This run uses the ASAP7 PDK with modified .lib files. The gates' delay, capacitance and power values were changed, so the results differ from those of the original ASAP7. The other PDK files (.lef, .gds, wire RC) are unchanged.

`src/rtl/dmem_ctrl_pkg.sv`:
```
// ============================================================================
// dmem_ctrl_pkg : shared state encodings and sizing helpers for dmem_ctrl
// Revision 1.0
// ============================================================================
`default_nettype none

package dmem_ctrl_pkg;

    typedef enum logic [1:0] {
        DMEM_IDLE = 2'd0,
        DMEM_BUSY = 2'd1,
        DMEM_DONE = 2'd2
    } dmem_state_e;

    localparam int DMEM_TIMEOUT_DEF = 15;

    // Counter must be able to represent TIMEOUT itself so it can saturate there.
    function automatic int dmem_cnt_width(input int timeout);
        return $clog2(timeout + 1);
    endfunction

endpackage

`default_nettype wire

```
`src/rtl/dmem_timeout_cnt.sv`:
```
// ============================================================================
// dmem_timeout_cnt : saturating BUSY-cycle counter with expiry flag
// Revision 1.0
// ============================================================================
`default_nettype none

module dmem_timeout_cnt
    import dmem_ctrl_pkg::*;
#(
    parameter int TIMEOUT = DMEM_TIMEOUT_DEF
)
(
    input  logic clk,
    input  logic rst,
    input  logic clear_i,
    input  logic enable_i,
    output logic expired_o
);

    localparam int             CNT_W  = dmem_cnt_width(TIMEOUT);
    localparam logic [CNT_W-1:0] c_last = CNT_W'(TIMEOUT - 1);
    localparam logic [CNT_W-1:0] c_sat  = CNT_W'(TIMEOUT);
    localparam logic [CNT_W-1:0] c_one  = CNT_W'(1);

    logic [CNT_W-1:0] cnt_q;
    logic [CNT_W-1:0] cnt_d;

    always_comb begin
        cnt_d = cnt_q;
        if (clear_i) begin
            cnt_d = '0;
        end else if (enable_i && (cnt_q != c_sat)) begin
            cnt_d = cnt_q + c_one;
        end
    end

    always_ff @(posedge clk or negedge rst) begin
        if (!rst) begin
            cnt_q <= '0;
        end else begin
            cnt_q <= cnt_d;
        end
    end

    // Expiry marks the final BUSY cycle, so the FSM can abort on that edge.
    assign expired_o = (cnt_q == c_last);

endmodule

`default_nettype wire

```
`src/rtl/dmem_ctrl.sv`:
```
// ============================================================================
// dmem_ctrl : M-stage load/store to req/ack data-memory bus bridge with stall
// Revision 1.0
// ============================================================================
`default_nettype none

module dmem_ctrl
    import dmem_ctrl_pkg::*;
#(
    parameter int AW      = 32,
    parameter int DW      = 32,
    parameter int TIMEOUT = DMEM_TIMEOUT_DEF
)
(
    input  logic          clk,
    input  logic          rst,
    input  logic          memwriteM,
    input  logic          memtoregM,
    input  logic [AW-1:0] aluoutM,
    input  logic [DW-1:0] writedataM,
    output logic          stallM,
    output logic [DW-1:0] readdataM,
    output logic          err_align,
    output logic          err_timeout,
    output logic          mem_req,
    output logic          mem_we,
    output logic [AW-1:0] mem_addr,
    output logic [DW-1:0] mem_wdata,
    input  logic [DW-1:0] mem_rdata,
    input  logic          mem_ack
);

    dmem_state_e   state_q, state_d;
    logic          req_q, req_d;
    logic          we_q, we_d;
    logic [AW-1:0] addr_q, addr_d;
    logic [DW-1:0] wdata_q, wdata_d;
    logic [DW-1:0] rdata_q, rdata_d;
    logic          errto_q, errto_d;

    logic          w_access;
    logic          w_misaligned;
    logic          w_stall;
    logic          w_err_align;
    logic          w_cnt_clear;
    logic          w_cnt_en;
    logic          w_expired;

    assign w_access     = memwriteM | memtoregM;
    assign w_misaligned = (aluoutM[1:0] != 2'b00);

    dmem_timeout_cnt #(
        .TIMEOUT (TIMEOUT)
    ) u_timeout_cnt (
        .clk       (clk),
        .rst       (rst),
        .clear_i   (w_cnt_clear),
        .enable_i  (w_cnt_en),
        .expired_o (w_expired)
    );

    always_comb begin
        state_d     = state_q;
        req_d       = req_q;
        we_d        = we_q;
        addr_d      = addr_q;
        wdata_d     = wdata_q;
        rdata_d     = rdata_q;
        errto_d     = 1'b0;
        w_stall     = 1'b0;
        w_err_align = 1'b0;
        w_cnt_clear = 1'b0;
        w_cnt_en    = 1'b0;

        case (state_q)
            DMEM_IDLE: begin
                if (w_access) begin
                    if (w_misaligned) begin
                        w_err_align = 1'b1;
                    end else begin
                        w_stall     = 1'b1;
                        w_cnt_clear = 1'b1;
                        req_d       = 1'b1;
                        we_d        = memwriteM;
                        addr_d      = {aluoutM[AW-1:2], 2'b00};
                        wdata_d     = writedataM;
                        state_d     = DMEM_BUSY;
                    end
                end
            end
            DMEM_BUSY: begin
                w_stall  = 1'b1;
                w_cnt_en = 1'b1;
                // An ack on the expiry cycle still completes the access cleanly.
                if (mem_ack) begin
                    if (!we_q) begin
                        rdata_d = mem_rdata;
                    end
                    req_d   = 1'b0;
                    state_d = DMEM_DONE;
                end else if (w_expired) begin
                    rdata_d = '0;
                    errto_d = 1'b1;
                    req_d   = 1'b0;
                    state_d = DMEM_DONE;
                end
            end
            DMEM_DONE: begin
                state_d = DMEM_IDLE;
            end
            default: begin
                req_d   = 1'b0;
                state_d = DMEM_IDLE;
            end
        endcase
    end

    always_ff @(posedge clk or negedge rst) begin
        if (!rst) begin
            state_q <= DMEM_IDLE;
            req_q   <= 1'b0;
            we_q    <= 1'b0;
            addr_q  <= '0;
            wdata_q <= '0;
            rdata_q <= '0;
            errto_q <= 1'b0;
        end else begin
            state_q <= state_d;
            req_q   <= req_d;
            we_q    <= we_d;
            addr_q  <= addr_d;
            wdata_q <= wdata_d;
            rdata_q <= rdata_d;
            errto_q <= errto_d;
        end
    end

    // Combinational flags are masked so nothing escapes while reset is held.
    assign stallM      = w_stall & rst;
    assign err_align   = w_err_align & rst;
    assign err_timeout = errto_q;
    assign readdataM   = (state_q == DMEM_DONE) ? rdata_q : '0;
    assign mem_req     = req_q;
    assign mem_we      = we_q;
    assign mem_addr    = addr_q;
    assign mem_wdata   = wdata_q;

endmodule

`default_nettype wire

```
`config.mk`:
```
export PLATFORM = asap7
export DESIGN_NAME = dmem_ctrl
export DESIGN_NICKNAME = d
export VERILOG_FILES = /design/src/rtl/dmem_ctrl_pkg.sv /design/src/rtl/dmem_timeout_cnt.sv /design/src/rtl/dmem_ctrl.sv
export SDC_FILE = /design/constraint.sdc
export NUM_CORES = 1
export LEC_CHECK = 0
export ABC_AREA = 1
export BUFFER_PORTS_ARGS = -buffer_cell BUFx4_ASAP7_75t_R
export CORE_ASPECT_RATIO = 2
export CORE_MARGIN = 1
export CORE_UTILIZATION = 39
export CORNER = TC
export DETAILED_ROUTE_END_ITERATION = 12
export GPL_TIMING_DRIVEN = 0
export MAX_ROUTING_LAYER = M5
export PLACE_DENSITY = 0.67
export SYNTH_ARGS = -nofsm -noshare
export SYNTH_HDL_FRONTEND = slang
export SYNTH_SLANG_ARGS = --single-unit
export TC_NLDM_LIB_FILES = /design/modified/asap7sc7p5t_AO_RVT_TT_nldm_211120.lib /design/modified/asap7sc7p5t_INVBUF_RVT_TT_nldm_220122.lib /design/modified/asap7sc7p5t_OA_RVT_TT_nldm_211120.lib /design/modified/asap7sc7p5t_SIMPLE_RVT_TT_nldm_211120.lib /design/modified/asap7sc7p5t_SEQ_RVT_TT_nldm_220123.lib
export TNS_END_PERCENT = 5
```
`constraint.sdc`:
```
# times in ps, capacitances in fF
create_clock -name clk -period 350 [get_ports clk]
set_input_delay 52.5 -clock clk [delete_from_list [all_inputs] [get_ports clk]]
set_output_delay 52.5 -clock clk [all_outputs]
set_load 0.5 [all_outputs]
```
`asap7_excerpts/config.mk`:
```
# Excerpt of asap7/config.mk
# A value set with ?= is a default, which the design's own settings replace.
export DONT_USE_CELLS          = *x1p*_ASAP7* *xp*_ASAP7*
export DONT_USE_CELLS          += SDF* ICG*
export IO_PLACER_H             ?= M4
export IO_PLACER_V             ?= M5
export PLACE_DENSITY ?= 0.60
export MIN_ROUTING_LAYER       ?= M2
export MIN_CLK_ROUTING_LAYER   ?= M4
export MAX_ROUTING_LAYER       ?= M7
```
`asap7_excerpts/tech.lef`:
```
# Excerpt of asap7/lef/asap7_tech_1x_201209.lef
LAYER M2
  TYPE ROUTING ;
  DIRECTION HORIZONTAL ;
  WIDTH 0.018 ;
  PITCH 0.045 0.036 ;
END M2
LAYER M3
  TYPE ROUTING ;
  DIRECTION VERTICAL ;
  PITCH 0.036 ;
  WIDTH 0.018 ;
END M3
LAYER M4
  TYPE ROUTING ;
  DIRECTION HORIZONTAL ;
  PITCH 0.048 ;
  WIDTH 0.024 ;
END M4
LAYER M5
  TYPE ROUTING ;
  DIRECTION VERTICAL ;
  PITCH 0.048 ;
  WIDTH 0.024 ;
END M5
LAYER M6
  TYPE ROUTING ;
  DIRECTION HORIZONTAL ;
  PITCH 0.064 ;
  WIDTH 0.032 ;
END M6
LAYER M7
  TYPE ROUTING ;
  DIRECTION VERTICAL ;
  PITCH 0.064 ;
  WIDTH 0.032 ;
  TYPE ROUTING ;
  DIRECTION VERTICAL ;
END M7
# Excerpt of asap7/lef/asap7sc7p5t_28_R_1x_220121a.lef
SITE asap7sc7p5t
  CLASS CORE ;
  SIZE 0.054 BY 0.270 ;
END asap7sc7p5t
```
`asap7_excerpts/setRC.tcl`:
```
# Excerpt of asap7/setRC.tcl
# kohm/um and fF/um, for estimates until the routed wires are extracted.
set_layer_rc -layer M2 -resistance 4.62311E-02 -capacitance 1.84542E-01
set_layer_rc -layer M3 -resistance 3.63251E-02 -capacitance 1.53955E-01
set_layer_rc -layer M4 -resistance 2.03083E-02 -capacitance 1.89434E-01
set_layer_rc -layer M5 -resistance 1.93005E-02 -capacitance 1.71593E-01
set_layer_rc -layer M6 -resistance 1.18619E-02 -capacitance 1.76146E-01
set_layer_rc -layer M7 -resistance 1.25311E-02 -capacitance 1.47030E-01
set_wire_rc -signal -resistance 3.23151E-02 -capacitance 1.73323E-01
set_wire_rc -clock -resistance 5.13971E-02 -capacitance 1.44549E-01
```
`asap7_excerpts/modified/cells.lib`:
```
/* Modified .lib (not the original ASAP7 values) */
/* An excerpt, not the whole library; the values are the modified ones that the flow read. It holds,
   for a selection of cell families, the type with the most instances after synthesis (run 1). It
   also covers part of the worst setup path after synthesis (run 1). Some of that path's arcs have
   their delay table, with only the index points near the path's slews and loads. Further tables are
   examples, with their first few index points only. Units and nominal conditions, the same in each
   file, are given once. Everything else is left out. */
/* /design/modified/asap7sc7p5t_AO_RVT_TT_nldm_211120.lib (modified) */
library (asap7sc7p5t_AO_RVT_TT_nldm_211120) {
  delay_model : table_lookup;
  capacitive_load_unit (1,ff);
  leakage_power_unit : "1pW";
  time_unit : "1ps";
  voltage_unit : "1V";
  nom_voltage : 0.7;
  lu_table_template (delay_template_7x7_x1) {
    variable_1 : input_net_transition;
    variable_2 : total_output_net_capacitance;
  }
  cell (AO21x1_ASAP7_75t_R) {
    area : 0.08748;
    leakage_power () {
      value : 163.8;
    }
    pin (Y) {
      direction : output;
      function : "(A1 * A2) + (B)";
      timing () {
        related_pin : "A1";
        timing_sense : positive_unate;
        timing_type : combinational;
        cell_rise (delay_template_7x7_x1) {
          index_1 ("5, 10, 20");
          index_2 ("0.72, 1.44, 2.88");
          values ( \
            "19.1845, 22.9499, 29.7921", \
            "20.4592, 24.2228, 31.0587", \
            "22.8008, 26.5684, 33.4182" \
          );
        }
      }
    }
    pin (A1) {
      direction : input;
      capacitance : 0.528224;
      rise_capacitance : 0.528224;
      fall_capacitance : 0.520105;
    }
    pin (A2) {
      direction : input;
      capacitance : 0.541519;
      rise_capacitance : 0.541519;
      fall_capacitance : 0.541129;
    }
    pin (B) {
      direction : input;
      capacitance : 0.5422;
      rise_capacitance : 0.536284;
      fall_capacitance : 0.5422;
    }
  }
}
/* /design/modified/asap7sc7p5t_INVBUF_RVT_TT_nldm_220122.lib (modified) */
library (asap7sc7p5t_INVBUF_RVT_TT_nldm_211120) {
  lu_table_template (delay_template_7x7_x1) {
    variable_1 : input_net_transition;
    variable_2 : total_output_net_capacitance;
  }
  cell (BUFx12f_ASAP7_75t_R) {
    area : 0.26244;
    pin (Y) {
      direction : output;
      function : "A";
      timing () {
        related_pin : "A";
        timing_sense : positive_unate;
        timing_type : combinational;
        cell_fall (delay_template_7x7_x1) {
          index_1 ("10, 20, 40");
          index_2 ("5.76, 11.52, 23.04");
          values ( \
            "23.3766, 26.4299, 31.5344", \
            "27.893, 30.9351, 36.0043", \
            "35.5896, 38.7321, 43.9414" \
          );
        }
      }
    }
    pin (A) {
      direction : input;
      capacitance : 2.34288;
      rise_capacitance : 2.34288;
      fall_capacitance : 2.34141;
    }
  }
  cell (BUFx2_ASAP7_75t_R) {
    area : 0.0729;
    leakage_power () {
      value : 94.1339;
    }
    pin (Y) {
      direction : output;
      function : "A";
    }
    pin (A) {
      direction : input;
      capacitance : 0.534279;
      rise_capacitance : 0.534279;
      fall_capacitance : 0.53423;
    }
  }
  cell (INVx1_ASAP7_75t_R) {
    area : 0.04374;
    leakage_power () {
      value : 67.5296;
    }
    pin (Y) {
      direction : output;
      function : "!A";
    }
    pin (A) {
      direction : input;
      capacitance : 0.582732;
      rise_capacitance : 0.582732;
      fall_capacitance : 0.582468;
    }
  }
  cell (INVx4_ASAP7_75t_R) {
    area : 0.08748;
    pin (Y) {
      direction : output;
      function : "!A";
      timing () {
        related_pin : "A";
        timing_sense : negative_unate;
        timing_type : combinational;
        cell_rise (delay_template_7x7_x1) {
          index_1 ("80, 160");
          index_2 ("5.76, 11.52");
          values ( \
            "39.0645, 54.6769", \
            "53.1886, 74.919" \
          );
        }
      }
    }
    pin (A) {
      direction : input;
      capacitance : 2.19626;
      rise_capacitance : 2.19593;
      fall_capacitance : 2.19626;
    }
  }
}
/* /design/modified/asap7sc7p5t_OA_RVT_TT_nldm_211120.lib (modified) */
library (asap7sc7p5t_OA_RVT_TT_nldm_211120) {
  lu_table_template (delay_template_7x7_x1) {
    variable_1 : input_net_transition;
    variable_2 : total_output_net_capacitance;
  }
  power_lut_template (power_template_7x7_x1) {
    variable_1 : input_transition_time;
    variable_2 : total_output_net_capacitance;
  }
  cell (OA21x2_ASAP7_75t_R) {
    area : 0.10206;
    pin (Y) {
      direction : output;
      function : "(A1 * B) + (A2 * B)";
      timing () {
        related_pin : "A1";
        timing_sense : positive_unate;
        timing_type : combinational;
        cell_fall (delay_template_7x7_x1) {
          index_1 ("10, 20, 40");
          index_2 ("1.44, 2.88");
          values ( \
            "22.354, 25.4483", \
            "24.6, 27.6907", \
            "28.6925, 31.8047" \
          );
        }
      }
    }
    pin (A1) {
      direction : input;
      capacitance : 0.538043;
      rise_capacitance : 0.530731;
      fall_capacitance : 0.538043;
    }
    pin (A2) {
      direction : input;
      capacitance : 0.567344;
      rise_capacitance : 0.566406;
      fall_capacitance : 0.567344;
    }
    pin (B) {
      direction : input;
      capacitance : 0.555474;
      rise_capacitance : 0.555474;
      fall_capacitance : 0.548158;
    }
  }
  cell (OAI21x1_ASAP7_75t_R) {
    area : 0.11664;
    leakage_power () {
      value : 117.671;
    }
    pin (Y) {
      direction : output;
      function : "(!A1 * !A2) + (!B)";
      internal_power () {
        related_pin : "B";
        when : "(!A1 * A2)";
        rise_power (power_template_7x7_x1) {
          index_1 ("5, 10, 20");
          index_2 ("0.72, 1.44");
          values ( \
            "0.306014, 0.309301", \
            "0.297101, 0.303053", \
            "0.293227, 0.294967" \
          );
        }
      }
    }
    pin (A1) {
      direction : input;
      capacitance : 1.07903;
      rise_capacitance : 1.07903;
      fall_capacitance : 1.06414;
    }
    pin (A2) {
      direction : input;
      capacitance : 0.923922;
      rise_capacitance : 0.923922;
      fall_capacitance : 0.923849;
    }
    pin (B) {
      direction : input;
      capacitance : 1.21317;
      rise_capacitance : 1.21109;
      fall_capacitance : 1.21317;
    }
  }
}
/* /design/modified/asap7sc7p5t_SIMPLE_RVT_TT_nldm_211120.lib (modified) */
library (asap7sc7p5t_SIMPLE_RVT_TT_nldm_211120) {
  lu_table_template (delay_template_7x7_x1) {
    variable_1 : input_net_transition;
    variable_2 : total_output_net_capacitance;
  }
  power_lut_template (power_template_7x7_x1) {
    variable_1 : input_transition_time;
    variable_2 : total_output_net_capacitance;
  }
  cell (AND2x2_ASAP7_75t_R) {
    area : 0.08748;
    leakage_power () {
      value : 109.344;
    }
    pin (Y) {
      direction : output;
      function : "(A * B)";
      timing () {
        related_pin : "A";
        timing_sense : positive_unate;
        timing_type : combinational;
        cell_rise (delay_template_7x7_x1) {
          index_1 ("5, 10");
          index_2 ("1.44, 2.88, 5.76");
          values ( \
            "33.3567, 39.5077, 50.1944", \
            "35.436, 41.5684, 52.2963" \
          );
        }
      }
    }
    pin (A) {
      direction : input;
      capacitance : 0.526825;
      rise_capacitance : 0.526825;
      fall_capacitance : 0.512412;
    }
    pin (B) {
      direction : input;
      capacitance : 0.573691;
      rise_capacitance : 0.573367;
      fall_capacitance : 0.573691;
    }
  }
  cell (NAND2x1_ASAP7_75t_R) {
    area : 0.08748;
    leakage_power () {
      value : 81.1996;
    }
    pin (Y) {
      direction : output;
      function : "(!A) + (!B)";
    }
    pin (A) {
      direction : input;
      capacitance : 0.871361;
      rise_capacitance : 0.871361;
      fall_capacitance : 0.839494;
    }
    pin (B) {
      direction : input;
      capacitance : 0.871491;
      rise_capacitance : 0.870182;
      fall_capacitance : 0.871491;
    }
  }
  cell (NAND2x2_ASAP7_75t_R) {
    area : 0.1458;
    pin (Y) {
      direction : output;
      function : "(!A) + (!B)";
      timing () {
        related_pin : "A";
        timing_sense : negative_unate;
        timing_type : combinational;
        cell_rise (delay_template_7x7_x1) {
          index_1 ("20, 40, 80");
          index_2 ("1.44, 2.88, 5.76, 11.52");
          values ( \
            "24.095, 28.7826, 37.7853, 55.5132", \
            "32.6332, 38.9364, 49.4126, 67.327", \
            "44.5106, 53.4092, 67.5233, 89.8086" \
          );
        }
      }
    }
    pin (A) {
      direction : input;
      capacitance : 1.6914;
      rise_capacitance : 1.6914;
      fall_capacitance : 1.62584;
    }
    pin (B) {
      direction : input;
      capacitance : 1.79478;
      rise_capacitance : 1.79356;
      fall_capacitance : 1.79478;
    }
  }
  cell (NOR2x1_ASAP7_75t_R) {
    area : 0.08748;
    leakage_power () {
      value : 100.117;
    }
    pin (Y) {
      direction : output;
      function : "(!A * !B)";
      internal_power () {
        related_pin : "B";
        rise_power (power_template_7x7_x1) {
          index_1 ("5, 10");
          index_2 ("0.72, 1.44");
          values ( \
            "0.237204, 0.241853", \
            "0.229684, 0.236837" \
          );
        }
      }
    }
    pin (A) {
      direction : input;
      capacitance : 0.720979;
      rise_capacitance : 0.693895;
      fall_capacitance : 0.720979;
    }
    pin (B) {
      direction : input;
      capacitance : 0.73237;
      rise_capacitance : 0.73237;
      fall_capacitance : 0.730591;
    }
  }
  cell (NOR2x2_ASAP7_75t_R) {
    area : 0.1458;
    pin (Y) {
      direction : output;
      function : "(!A * !B)";
      timing () {
        related_pin : "B";
        timing_sense : negative_unate;
        timing_type : combinational;
        cell_fall (delay_template_7x7_x1) {
          index_1 ("10, 20, 40");
          index_2 ("2.88, 5.76");
          values ( \
            "14.0718, 19.9655", \
            "18.0834, 24.2201", \
            "23.8872, 31.8748" \
          );
        }
      }
    }
    pin (A) {
      direction : input;
      capacitance : 1.39017;
      rise_capacitance : 1.3411;
      fall_capacitance : 1.39017;
    }
    pin (B) {
      direction : input;
      capacitance : 1.4766;
      rise_capacitance : 1.4766;
      fall_capacitance : 1.47133;
    }
  }
  cell (TIEHIx1_ASAP7_75t_R) {
    area : 0.04374;
    leakage_power () {
      value : 0.622551;
    }
    pin (H) {
      direction : output;
      function : "1";
    }
  }
}
/* /design/modified/asap7sc7p5t_SEQ_RVT_TT_nldm_220123.lib (modified) */
library (asap7sc7p5t_SEQ_RVT_TT_nldm_220123) {
  lu_table_template (delay_template_7x7) {
    variable_1 : input_net_transition;
    variable_2 : total_output_net_capacitance;
  }
  power_lut_template (passive_power_template_7x1) {
    variable_1 : input_transition_time;
  }
  cell (DFFASRHQNx1_ASAP7_75t_R) {
    area : 0.37908;
    leakage_power () {
      value : 357.808;
    }
    pin (QN) {
      direction : output;
      function : "IQN";
      timing () {
        related_pin : "CLK";
        timing_sense : non_unate;
        timing_type : rising_edge;
        cell_fall (delay_template_7x7) {
          index_1 ("5, 10");
          index_2 ("2.88, 5.76");
          values ( \
            "105.529, 126.613", \
            "108.244, 129.328" \
          );
        }
      }
    }
    pin (CLK) {
      direction : input;
      capacitance : 0.45827;
      rise_capacitance : 0.45827;
      fall_capacitance : 0.456485;
      internal_power () {
        when : "(!D * !RESETN * !SETN * !QN)";
        rise_power (passive_power_template_7x1) {
          index_1 ("5, 10, 20");
          values ( \
            "0.18424, 0.182235, 0.178867" \
          );
        }
      }
    }
    pin (D) {
      direction : input;
      capacitance : 0.556062;
      rise_capacitance : 0.556062;
      fall_capacitance : 0.553167;
    }
    pin (RESETN) {
      direction : input;
      capacitance : 0.732392;
      rise_capacitance : 0.732392;
      fall_capacitance : 0.729951;
    }
    pin (SETN) {
      direction : input;
      capacitance : 1.06866;
      rise_capacitance : 1.06647;
      fall_capacitance : 1.06866;
    }
    ff (IQN,IQNN) {
      clear : "!SETN";
      clocked_on : "CLK";
      next_state : "!D";
      preset : "!RESETN";
    }
  }
}
```
The following results are with the modified .lib, not the original.
### Yosys cells after proc, flatten, opt, wreduce, memory -nomap -nowiden

Index checks and enable logic that the tools add are counted.

* add/sub/neg operators: 1
* multipliers: 0
* divide/modulo/power cells: 0
* $lt $le $gt $ge: 0
* equal/unequal tests: 8
* shifts and indexed selects: 0
* multiplexer cells: 27
* bitwise logic cells: 5
* reductions and logical operators: 9

Operators by type and width (count)
* $mux W32: 4
* $mux W1: 14
* $reduce_and A3 Y1: 3
* $mux W2: 4
* $mux W4: 2
* $ne A2 B2 Y1 const B: 3
* $reduce_bool A2 Y1: 3
* $add A4 B1 Y4 const B: 1
* $eq A4 B4 Y1 const B: 1
* $ne A4 B4 Y1 const B: 1
* $pmux W2 S2: 1
* $reduce_and A4 Y1: 1
* $ne A3 B2 Y1 const B: 1
* $pmux W1 S3: 1
* $and A1 B1 Y1: 2
* $eq A2 B1 Y1 const B: 1
* $eq A2 B2 Y1 const B: 1
* $logic_not A2 Y1: 1
* $not A1 Y1: 2
* $pmux W1 S2: 1
* $logic_and A1 B1 Y1: 1
* $or A1 B1 Y1: 1

* register bits: 103
* bits in latches: 0
* memory bits (writable): 0
* memory bits (read-only): 0
* input port bits: 101
* output and inout port bits: 101
* logic and storage cells: 58
* memories: 0

### Depth between registers and ports, before layout

Gate-level depths: netlist (run 1).

* depth in word-level cells: 5
* gate-level depth with buffers: 9

### Cells and area by module

A second synthesis (run 1) with hierarchy kept.

* cells, all modules: 618
* area, all modules: 83.835 µm²

Modules (own cells, without submodules)
* dmem_ctrl: times used 1, cells each 586, area an instance 79.563 µm²
* dmem_timeout_cnt: times used 1, cells each 32, area an instance 4.272 µm²

### Least setup slack after synthesis (run 1)

No wires, ideal clock.

* kind: reg-to-output
* start: register state_q[1]
* end: output stallM
* arrival time: 331.6 ps
* required time: 297.5 ps
* path slack: -34.1 ps
* stages on the path, launching flop included: 8
* cells stage by stage: DFFASRHQNx1 > INVx4 > NOR2x2 > NAND2x2 > NOR2x2 > BUFx12f > BUFx12f > OA21x2

* cells in the longest elaborated chain, start to end: 3

RTL lines
* from (decl): RTL line dmem_ctrl.sv:33 `dmem_state_e state_q, state_d;`
* from (signal assigned): RTL line dmem_ctrl.sv:128 `state_q <= state_d;`
* $eq A2 B1 Y1 / $logic_not A2 Y1 (equally long branches): RTL line dmem_ctrl.sv:75 `case (state_q)`
* $pmux W1 S2 *: RTL line dmem_ctrl.sv:75
* $and A1 B1 Y1 *: RTL line dmem_ctrl.sv:139 `assign stallM = w_stall & rst;`
* to (decl): RTL line dmem_ctrl.sv:21 `output logic stallM,`

Mark *: on every way between the ends. The rest lies on a longest branch, timed or not.

### Final worst setup path (run 1)

* start: register state_q[0]
* end: output stallM

Same word-level chain as after synthesis.

### Cells and area after synthesis (run 1), for the excerpt's cell types

Instances and area
* NOR2x1: count 165, area of all instances 14.434 µm²
* INVx1: count 105, area of all instances 4.593 µm²
* DFFASRHQNx1: count 103, area of all instances 39.045 µm²
* OAI21x1: count 70, area of all instances 8.165 µm²
* NOR2x2: count 40, area of all instances 5.832 µm²
* AND2x2: count 32, area of all instances 2.799 µm²
* BUFx2: count 16, area of all instances 1.166 µm²
* BUFx12f: count 4, area of all instances 1.050 µm²
* AO21x1: count 4, area of all instances 0.350 µm²
* NAND2x1: count 4, area of all instances 0.350 µm²
* NAND2x2: count 2, area of all instances 0.292 µm²
* OA21x2: count 2, area of all instances 0.204 µm²
* INVx4: count 2, area of all instances 0.175 µm²
* TIEHIx1: count 1, area of all instances 0.044 µm²
* other types (9): count 56, area of all instances 5.745 µm²
* all cells: count 606, area of all instances 84.243 µm²

### Slew, load and delay along the worst setup path after synthesis (run 1)

No wires, ideal clock.

* kind: reg-to-output
* clock arrival at the launching flip-flop: 0.0 ps

Arc by arc
* DFFASRHQNx1: pins CLK to QN, transitions rise to fall, input slew 0.0 ps, load capacitance 5.04 fF, cell delay 118.6 ps
* INVx4: pins A to Y, transitions fall to rise, input slew 81.4 ps, load capacitance 5.83 fF, cell delay 39.5 ps
* NOR2x2: pins A to Y, transitions rise to fall, input slew 46.2 ps, load capacitance 2.76 fF, cell delay 27.5 ps
* NAND2x2: pins A to Y, transitions fall to rise, input slew 28.0 ps, load capacitance 3.13 fF, cell delay 33.7 ps
* NOR2x2: pins B to Y, transitions rise to fall, input slew 37.5 ps, load capacitance 4.23 fF, cell delay 26.8 ps
* BUFx12f: pins A to Y, transitions fall to fall, input slew 36.3 ps, load capacitance 12.14 fF, cell delay 37.6 ps
* BUFx12f: pins A to Y, transitions fall to fall, input slew 17.4 ps, load capacitance 6.73 fF, cell delay 27.2 ps
* OA21x2: pins A1 to Y, transitions fall to fall, input slew 12.0 ps, load capacitance 0.50 fF, cell delay 20.8 ps

* arrival time: 331.6 ps
* required time: 297.5 ps
* path slack: -34.1 ps

The following results are with the modified .lib, not the original.
==> flow_metrics.py, run 1 <==
metrics = {
    "run_status": {
        "status": "finished with violations",
        "violations": "setup timing",
    },
    "global_route": {
        "grt_pass1_vias": 6399,
        "grt.overflow.total": 0,
        "gr-usage-all-layers_pct": 11.1,
        "grt_max_degree": 106,
        "grt_first_pass_wirelength_um": 3030,
    },
    "synthesis": {
        "ys_types": 23,
        "avgSynthCellArea_um2": 0.139,
        "synth_seq_area_share_pct": 46.3,
        "ys_seq_elements": 103,
        "yosysWarnings": 1,
        "synth_cells": 606,
        "syn_area_um2": 84.2,
    },
    "placed_design": {
        "port_buffers": 198,
        "post-dp-hpwl_um": 1450,
        "place_congestion": 0.573,
    },
    "cts": {
        "clock-sinks": 103,
        "cts_root_buf": "BUFx4",
        "cts_buffers": 9,
        "clockBufferDepth": 2,
        "clk_latency_ps": 88,
        "cts_tree": "done",
        "clk_pin_slew_ps": 34,
        "h-tree-depth": 3,
    },
    "floorplanning": {
        "die_w_um": 12.4,
        "die_y_um": 22.8,
        "floorplan.initialDensity_pct": 39.8,
        "core-area_um2": 212,
        "dieArea_um2": 282,
        "num_io_pins": 202,
        "rows": 76,
    },
    "power": {
        "power_density_nw_per_um2": 7980,
        "ir_drop_mv": 2.79,
        "p_leak_uw": 0.0935,
        "power_uw": 1030,
    },
    "sta": {
        "final-hold-violation-count": 0,
        "slew_headroom_pct": 60.3,
        "finalMaxSlewViolations": 0,
        "setup_viol": 132,
        "period_minus_slack_ps": 454,
        "tightestPinTransition_ps": 127,
        "fmax_mhz": 2200,
        "min_period_over_period_pct": 130,
        "worst_slack_ps": -104,
        "clock-skew-final_ps": 4.80,
        "grt_setup_unrepaired": "true",
        "fin_hold_ws_ps": 6.93,
    },
    "worst_setup_path": {
        "crit_family": "buffers and inverters",
        "startpoint_type": "flip-flop",
        "critPathMaxStageDelay_ps": 103,
        "crit_buf_inv": 5,
        "arrival_ps": 401,
        "crit_required_ps": 298,
        "slowest_stage": "DFFASRHQNx1",
        "cp-end-kind": "output pin",
        "path_class": "reg2out",
        "crit_fanout": 2,
        "crit_chain": "BUFx6f -> INVx5 -> NOR2x2 -> NAND2x2 -> NOR2x2 -> BUFx12f -> BUFx12f -> OA21x2 -> BUFx6f",
    },
    "detailed_routing": {
        "drc": 0,
        "num_vias": 6387,
        "final_antenna_net_count": 0,
        "vias_per_cell": 5.24,
        "dr.pass1.iters": 4,
        "post_drt_wl_per_cell_um": 1.61,
        "wl_um": 1960,
        "initialDrtViolationCount": 63,
    },
    "cells_and_area": {
        "drive_gt1_share_pct": 45.1,
        "area.growth.synth_to_final_pct": 52.6,
        "nFillCells": 1073,
        "multi_input_area_um2": 36.5,
        "diodes": 0,
        "final_net_count": 1165,
        "regArea_um2": 39.0,
    },
    "flow_run": {
        "drv_cap": 0,
    },
    "min_path": {
        "hold_path_class": "in2reg",
    },
}
logic make-up after synthesis:
| logic type | after synthesis | synth area share, % |
|---|---|---|
| buffers and inverters | 144 | 10.5 |
| flip-flops | 103 | 46.3 |
| AND/OR/NAND/NOR | 278 | 32.0 |
| other | 2 | 0.104 |
| AO/OA/AOI/OAI | 79 | 11.0 |
metal layers:
layer	global-route usage (%)	wire [µm]
M6	-	0
M4	3.18	156
M3	19.3	1060
M5	3.76	119
M7	-	0
M2	15.1	624
sequential cells by signal, summed over array words and instances (netlist names):
register	count
state_q	2
mem_wdata	32
err_timeout	1
u_timeout_cnt.cnt_q	4
rdata_q	32
mem_addr	30
mem_req	1
mem_we	1
worst reg2reg max path: stages (launching register included):
cell	delay (ps)
DFFASRHQNx1	103
BUFx6f	37
INVx5	13
NOR2x2	16
BUFx3	27
BUFx3	22
NAND3x1	34
BUFx6f	44
BUFx6f	37
NOR2x1	23
NOR2x2	13
synthesized netlist by cell type (all sizes together):
library cell / count / area [µm²]
DFFASRHQN: 103 / 39.0
OA31: 2 / 0.437
OAI21: 70 / 8.16
NAND3: 2 / 0.321
OA21: 2 / 0.204
TIEHI: 1 / 0.0437
NAND2: 6 / 0.642
BUF: 37 / 4.08
AND2: 32 / 2.80
AO21: 4 / 0.350
TIELO: 1 / 0.0437
AND3: 32 / 2.80
OA211: 1 / 0.117
NOR2: 205 / 20.3
INV: 107 / 4.77
NOR3: 1 / 0.160
cell type report:
class / instances / area share (%)
Tie cell: 105 / 3.57
Clock buffer: 13 / 1.23
Multi-Input combinational cell: 357 / 28.4
Tap cell: 152 / 3.45
Inverter: 107 / 3.74
Sequential cell: 103 / 30.4
Timing Repair Buffer: 344 / 25.0
Buffer: 37 / 4.21
stage by stage:
step / instance area [µm²] / setup WS (ps) / TNS (ps) / util, % / instances
global route: 129 / -127 / -8429 / 60.7 / 1218
floorplan: 89.1 / -27.8 / -909 / - / 709
finish: 129 / -104 / -5943 / 60.7 / 1218
CTS: 122 / -115 / -5030 / 57.7 / 1149
detailed placement: 114 / -88.2 / -4178 / 53.8 / 1059
global placement: 114 / -88.9 / -4150 / 53.8 / 1059
cell usage in the layout, fill, tap and decap left out, types with 32 or more instances in the layout:
master and count:
NOR2x1 161, INVx1 103, NOR2x2 44, BUFx4 196, AND2x2 32, OAI21x1 70, BUFx2 141, DFFASRHQNx1 103
TIEHIx1 103, AND3x1 32
power by group:
group	switching, µW	total, µW	leakage (µW)	internal (µW)
logic	219	454	0.0690	235
clock network	107	167	0.00138	59.5
registers	64.3	405	0.0230	341
total	390	1030	0.0935	635
worst paths after layout:
check                                   from             to  slack [ps]  cells after the start
worst max-delay path              state_q[0]         stallM        -104                      9
worst min-delay path            mem_rdata[9]     rdata_q[9]           7                      4
worst max register to register    state_q[0]   mem_addr[18]         -42                     10
worst min register to register   rdata_q[14]    rdata_q[14]          78                      1
max in group asynchronous                rst   mem_addr[23]         283                      4
min in group asynchronous                rst  mem_wdata[13]          10                      3
timing repair:
| action | CTS | global route |
|---|---|---|
| hold buffers | 68 | 63 |
| setup buffers | 9 | 4 |
| pin swaps | 3 | 4 |
| endpoints found under the setup margin | 133 | 128 |
| resized for setup | 30 | 21 |
| hold endpoints to repair | 66 | 82 |
(Power assumes the default switching activity.)
==> run 2: changes to the inputs <==
- ABC_AREA: 1 -> not set
- PLACE_DENSITY: 0.67 -> 0.68
The following results are with the modified .lib, not the original.
==> flow_metrics.py, run 2 <==
metrics = {
    "placed_design": {
        "placed_area_um2": 98.4,
        "post-dp-hpwl_um": 1410,
        "dp_slack_ps": -37.6,
        "port_buffers": 199,
        "place_congestion": 0.581,
    },
    "synthesis": {
        "avgSynthCellArea_um2": 0.150,
        "synth_cells": 464,
        "yosysMostFrequentCell": "DFFASRHQNx1",
        "syn_area_um2": 69.5,
        "synth.largest_area_cell": "DFFASRHQNx1",
        "ys_types": 23,
        "synthTopCellsByCount": "DFFASRHQNx1 (103), INVx1 (71), AO21x1 (67)",
        "synth_seq_area_share_pct": 56.1,
        "async_flop_share_pct": 100,
        "yosysWarnings": 1,
        "ys_seq_elements": 103,
        "yosysTopAreaCellShare_pct": 56.1,
        "netlist_top_cells_area": "DFFASRHQNx1 (56%), AO21x1 (8.4%), NOR2x1 (8.3%)",
        "synth-main-ff-cell": "DFFASRHQNx1",
    },
    "worst_setup_path": {
        "path_class": "reg2out",
        "crit_fanout": 10,
        "crit_required_ps": 298,
        "startpoint_type": "flip-flop",
        "cp-end-kind": "output pin",
        "arrival_ps": 378,
    },
    "cts": {
        "cts_tree": "done",
        "clk_latency_ps": 87,
        "cts_root_buf": "BUFx4",
        "h-tree-depth": 3,
        "clockBufferDepth": 2,
        "clock-sinks": 103,
        "cts_buffers": 9,
        "clk_pin_slew_ps": 35,
    },
    "cells_and_area": {
        "nFillCells": 933,
        "diodes": 0,
        "area.growth.synth_to_final_pct": 53.0,
        "layout_common_cells": "BUFx4 (192), DFFASRHQNx1 (103), TIEHIx1 (103)",
        "drive_gt1_share_pct": 41.7,
        "regArea_um2": 39.0,
        "layout_commonest_cell": "BUFx4",
        "final_net_count": 926,
        "utilization_pct": 60.8,
        "postLayoutCellArea_um2": 106,
        "multi_input_area_um2": 24.3,
    },
    "detailed_routing": {
        "drc": 0,
        "post_drt_wl_per_cell_um": 1.87,
        "routed-wl-m3_um": 978,
        "dr_wl_m4_um": 144,
        "vias_per_cell": 5.71,
        "wl_m2_um": 558,
        "wl_um": 1810,
        "dr.pass1.iters": 3,
        "num_vias": 5522,
        "initialDrtViolationCount": 96,
        "final_antenna_net_count": 0,
    },
    "sta": {
        "setup_tns_ps": -2459,
        "clock-skew-final_ps": 5.92,
        "fmax_mhz": 2330,
        "fin_hold_ws_ps": 4.59,
        "finalMaxSlewViolations": 0,
        "final-hold-violation-count": 0,
        "min_period_over_period_pct": 123,
        "setup_viol": 53,
        "slew_headroom_pct": 72.7,
        "grt_setup_unrepaired": "true",
        "period_minus_slack_ps": 430,
        "tightestPinTransition_ps": 87.4,
        "worst_slack_ps": -80.1,
    },
    "min_path": {
        "hold_path_class": "in2async",
    },
    "floorplanning": {
        "dieArea_um2": 239,
        "core-area_um2": 175,
        "die_w_um": 11.4,
        "rows": 69,
        "floorplan.initialDensity_pct": 39.7,
        "die_y_um": 20.9,
        "num_io_pins": 202,
    },
    "global_route": {
        "grt_first_pass_wirelength_um": 2850,
        "gr-usage-all-layers_pct": 12.1,
        "grt.overflow.total": 0,
        "grt_pass1_vias": 5706,
        "grt_max_degree": 106,
    },
    "flow_run": {
        "drv_cap": 0,
    },
    "run_status": {
        "violations": "setup timing",
        "status": "finished with violations",
    },
    "power": {
        "power_density_nw_per_um2": 8890,
        "p_leak_uw": 0.0769,
        "ir_drop_mv": 2.42,
    },
}
## run 2: path summary, 6_finish.rpt
check | startpoint | to | slack [ps] | cells past startpoint
worst max-delay path | state_q[0] | readdataM[13] | -80 | 6
worst min-delay path | rst | mem_addr[27] | 5 | 3
worst max register to register | u_timeout_cnt.cnt_q[1] | err_timeout | -7 | 5
worst min register to register | u_timeout_cnt.cnt_q[3] | u_timeout_cnt.cnt_q[3] | 99 | 1
max in group asynchronous | rst | mem_wdata[7] | 298 | 3
min in group clk | writedataM[15] | mem_wdata[15] | 6 | 3
## run 2: metal layers
metal | share of wire, % | global-route usage (%)
M6 | 0 | -
M4 | 7.9 | 3.82
M2 | 31 | 15.8
M5 | 7.2 | 4.46
M7 | 0 | -
M3 | 54 | 20.9
## run 2: repair_timing
item                                   4_1_cts  5_1_grt
hold buffers                                32        7
setup buffers                                7        0
resized for setup                           55        8
pin swaps                                   21        9
endpoints found under the hold margin       32       20
setup endpoints to repair                  107      116
## run 2: cells by family after synthesis
logic type,after synthesis,synth area share (%)
compound gates,107,16.4
simple gates,144,18.3
flops,103,56.1
other cells,2,0.126
buf+inv,108,9.10
## run 2: cell type report
class                      instances  share of cell area, %
sequential                       103                   36.7
tie                              105                   4.32
clock buffer                      14                   1.77
tap                              138                   3.78
buffer                            36                   4.00
clock inverter                     1                 0.0685
multi-input combinational        251                   22.8
inverter                          72                   2.99
timing repair buffer             247                   23.5
## run 2: critical path, stage by stage, from the launching register on
cell and delay (ps):
DFFASRHQNx1 96, BUFx3 38, BUFx6f 26, NAND2x2 32, BUFx6f 40, NOR2x1 16
BUFx4 38
## run 2: metrics by stage
step / total power, µW / std cells
finish: 946 / 967
global route: 987 / 967
CTS: 948 / 958
detailed placement: 750 / 904
global placement: 743 / 904
floorplan: 595 / 567
## run 2: report_power, final
part | switching [µW] | total, µW | internal (µW)
combinational | 171 | 377 | 207
sequential | 60.8 | 386 | 326
clock | 108 | 182 | 73.6
total | 340 | 946 | 606
==> run 3: changes to the inputs <==
- CTS_BUF_LIST: not set -> BUFx4_ASAP7_75t_R BUFx8_ASAP7_75t_R
The following results are with the modified .lib, not the original.
==> flow_metrics.py, run 3 (synthesized netlist as in run 2, its figures left out) <==
metrics = {
    "floorplanning": {
        "die_y_um": 20.9,
        "rows": 69,
        "dieArea_um2": 239,
        "core-area_um2": 175,
        "floorplan.initialDensity_pct": 39.7,
        "die_w_um": 11.4,
        "num_io_pins": 202,
    },
    "worst_setup_path": {
        "arrival_ps": 378,
        "path_class": "reg2out",
        "crit_fanout": 10,
        "startpoint_type": "flip-flop",
        "cp-end-kind": "output pin",
        "r2r_slack_ps": -8,
        "worstReg2RegStart": "u_timeout_cnt.cnt_q[1]",
        "cp-startpoint": "state_q[0]",
        "crit_required_ps": 298,
    },
    "power": {
        "power_density_nw_per_um2": 8670,
        "ir_drop_mv": 2.37,
        "power_uw": 921,
        "p_leak_uw": 0.0767,
    },
    "flow_run": {
        "drv_cap": 0,
    },
    "sta": {
        "finalMaxSlewViolations": 0,
        "fmax_mhz": 2320,
        "worst_slack_ps": -80.8,
        "final-hold-violation-count": 0,
        "tightestPinTransition_ps": 87.8,
        "min_period_over_period_pct": 123,
        "slew_headroom_pct": 72.6,
        "period_minus_slack_ps": 431,
        "grt_setup_unrepaired": "true",
        "setup_viol": 62,
        "clock-skew-final_ps": 6.23,
    },
    "run_status": {
        "violations": "setup timing",
        "status": "finished with violations",
    },
    "placed_design": {
        "place_congestion": 0.581,
        "post-place-cells": 904,
        "placed_area_um2": 98.4,
        "post-dp-hpwl_um": 1410,
        "port_buffers": 199,
    },
    "cts": {
        "h-tree-depth": 3,
        "clockBufferDepth": 2,
        "clk_pin_slew_ps": 35,
        "clock-sinks": 103,
        "cts_tree": "done",
        "clk_latency_ps": 88,
        "cts_buffers": 9,
        "cts_root_buf": "BUFx4",
    },
    "cells_and_area": {
        "diodes": 0,
        "layout_commonest_cell": "BUFx4",
        "area.growth.synth_to_final_pct": 52.7,
        "postLayoutCellArea_um2": 106,
        "layout_common_cells": "BUFx4 (192), DFFASRHQNx1 (103), TIEHIx1 (103)",
        "final_net_count": 930,
        "drive_gt1_share_pct": 42.0,
        "fin_cells": 971,
    },
    "global_route": {
        "grt_max_degree": 106,
        "grt.overflow.total": 0,
        "grt_first_pass_wirelength_um": 2850,
        "gr-usage-all-layers_pct": 12.1,
        "grt_pass1_vias": 5694,
    },
    "detailed_routing": {
        "wl_um": 1810,
        "vias_per_cell": 5.70,
        "num_vias": 5537,
        "post_drt_wl_per_cell_um": 1.86,
        "initialDrtViolationCount": 117,
        "drc": 0,
        "final_antenna_net_count": 0,
        "dr.pass1.iters": 3,
    },
    "min_path": {
        "hold_path_class": "in2async",
    },
}
## run 3: area by class of cell
type	count	area [µm²]
fillers	925	68.8
flip-flops and latches	103	39.0
repair buffers	251	25.3
multi-input cells	251	24.3
tie cells	105	4.59
plain buffers	36	4.26
well taps	138	4.02
inverters	72	3.18
clock buffers	11	1.27
clock inverters	4	0.248
## run 3: where the power goes
part	switching (µW)	internal, µW	total, µW
clock network	108	49.3	158
registers	60.7	326	386
logic	170	207	378
total	340	582	921
## run 3: worst max-delay path, stage by stage, from the launching register on
cell and delay [ps]:
DFFASRHQNx1 96, BUFx3 38, BUFx6f 27, NAND2x2 32, BUFx6f 40, NOR2x1 16, BUFx4 38
## run 3: metrics by stage
stage / hold WS (ps) / setup TNS (ps) / worst slack [ps] / util, %
3_5_place_dp: 88.8 / -1164 / -37.6 / 56.2
4_1_cts: 1.28 / -2640 / -83.1 / 59.6
5_1_grt: 0.0267 / -3625 / -99.0 / 60.7
6_report: 4.24 / -2490 / -80.8 / 60.7
3_3_place_gp: 88.7 / -617 / -30.6 / 56.2
2_1_floorplan: 19.3 / 0 / 18.3 / -
## run 3: what timing repair did
item	in CTS	in global routing
resized for setup	56	7
hold endpoints to repair	32	24
pin swaps	22	8
hold buffers	32	11
cloned	0	0
setup endpoints to repair	107	116
setup buffers	7	0
## run 3: path summary, 6_finish.rpt
check / depth (start not counted) / endpoint
min in group clk: 3 / mem_wdata[13]
min reg2reg: 1 / u_timeout_cnt.cnt_q[3]
max: 6 / readdataM[13]
max in group asynchronous: 3 / mem_wdata[7]
max reg2reg: 5 / err_timeout
min: 3 / mem_addr[27]
## run 3: layer usage
metal	wire length [µm]	part of all wire [%]	track usage, %
M7	0	0	-
M6	0	0	-
M5	133	7.4	4.48
M4	145	8.0	3.96
M3	971	54	20.9
M2	558	31	15.8
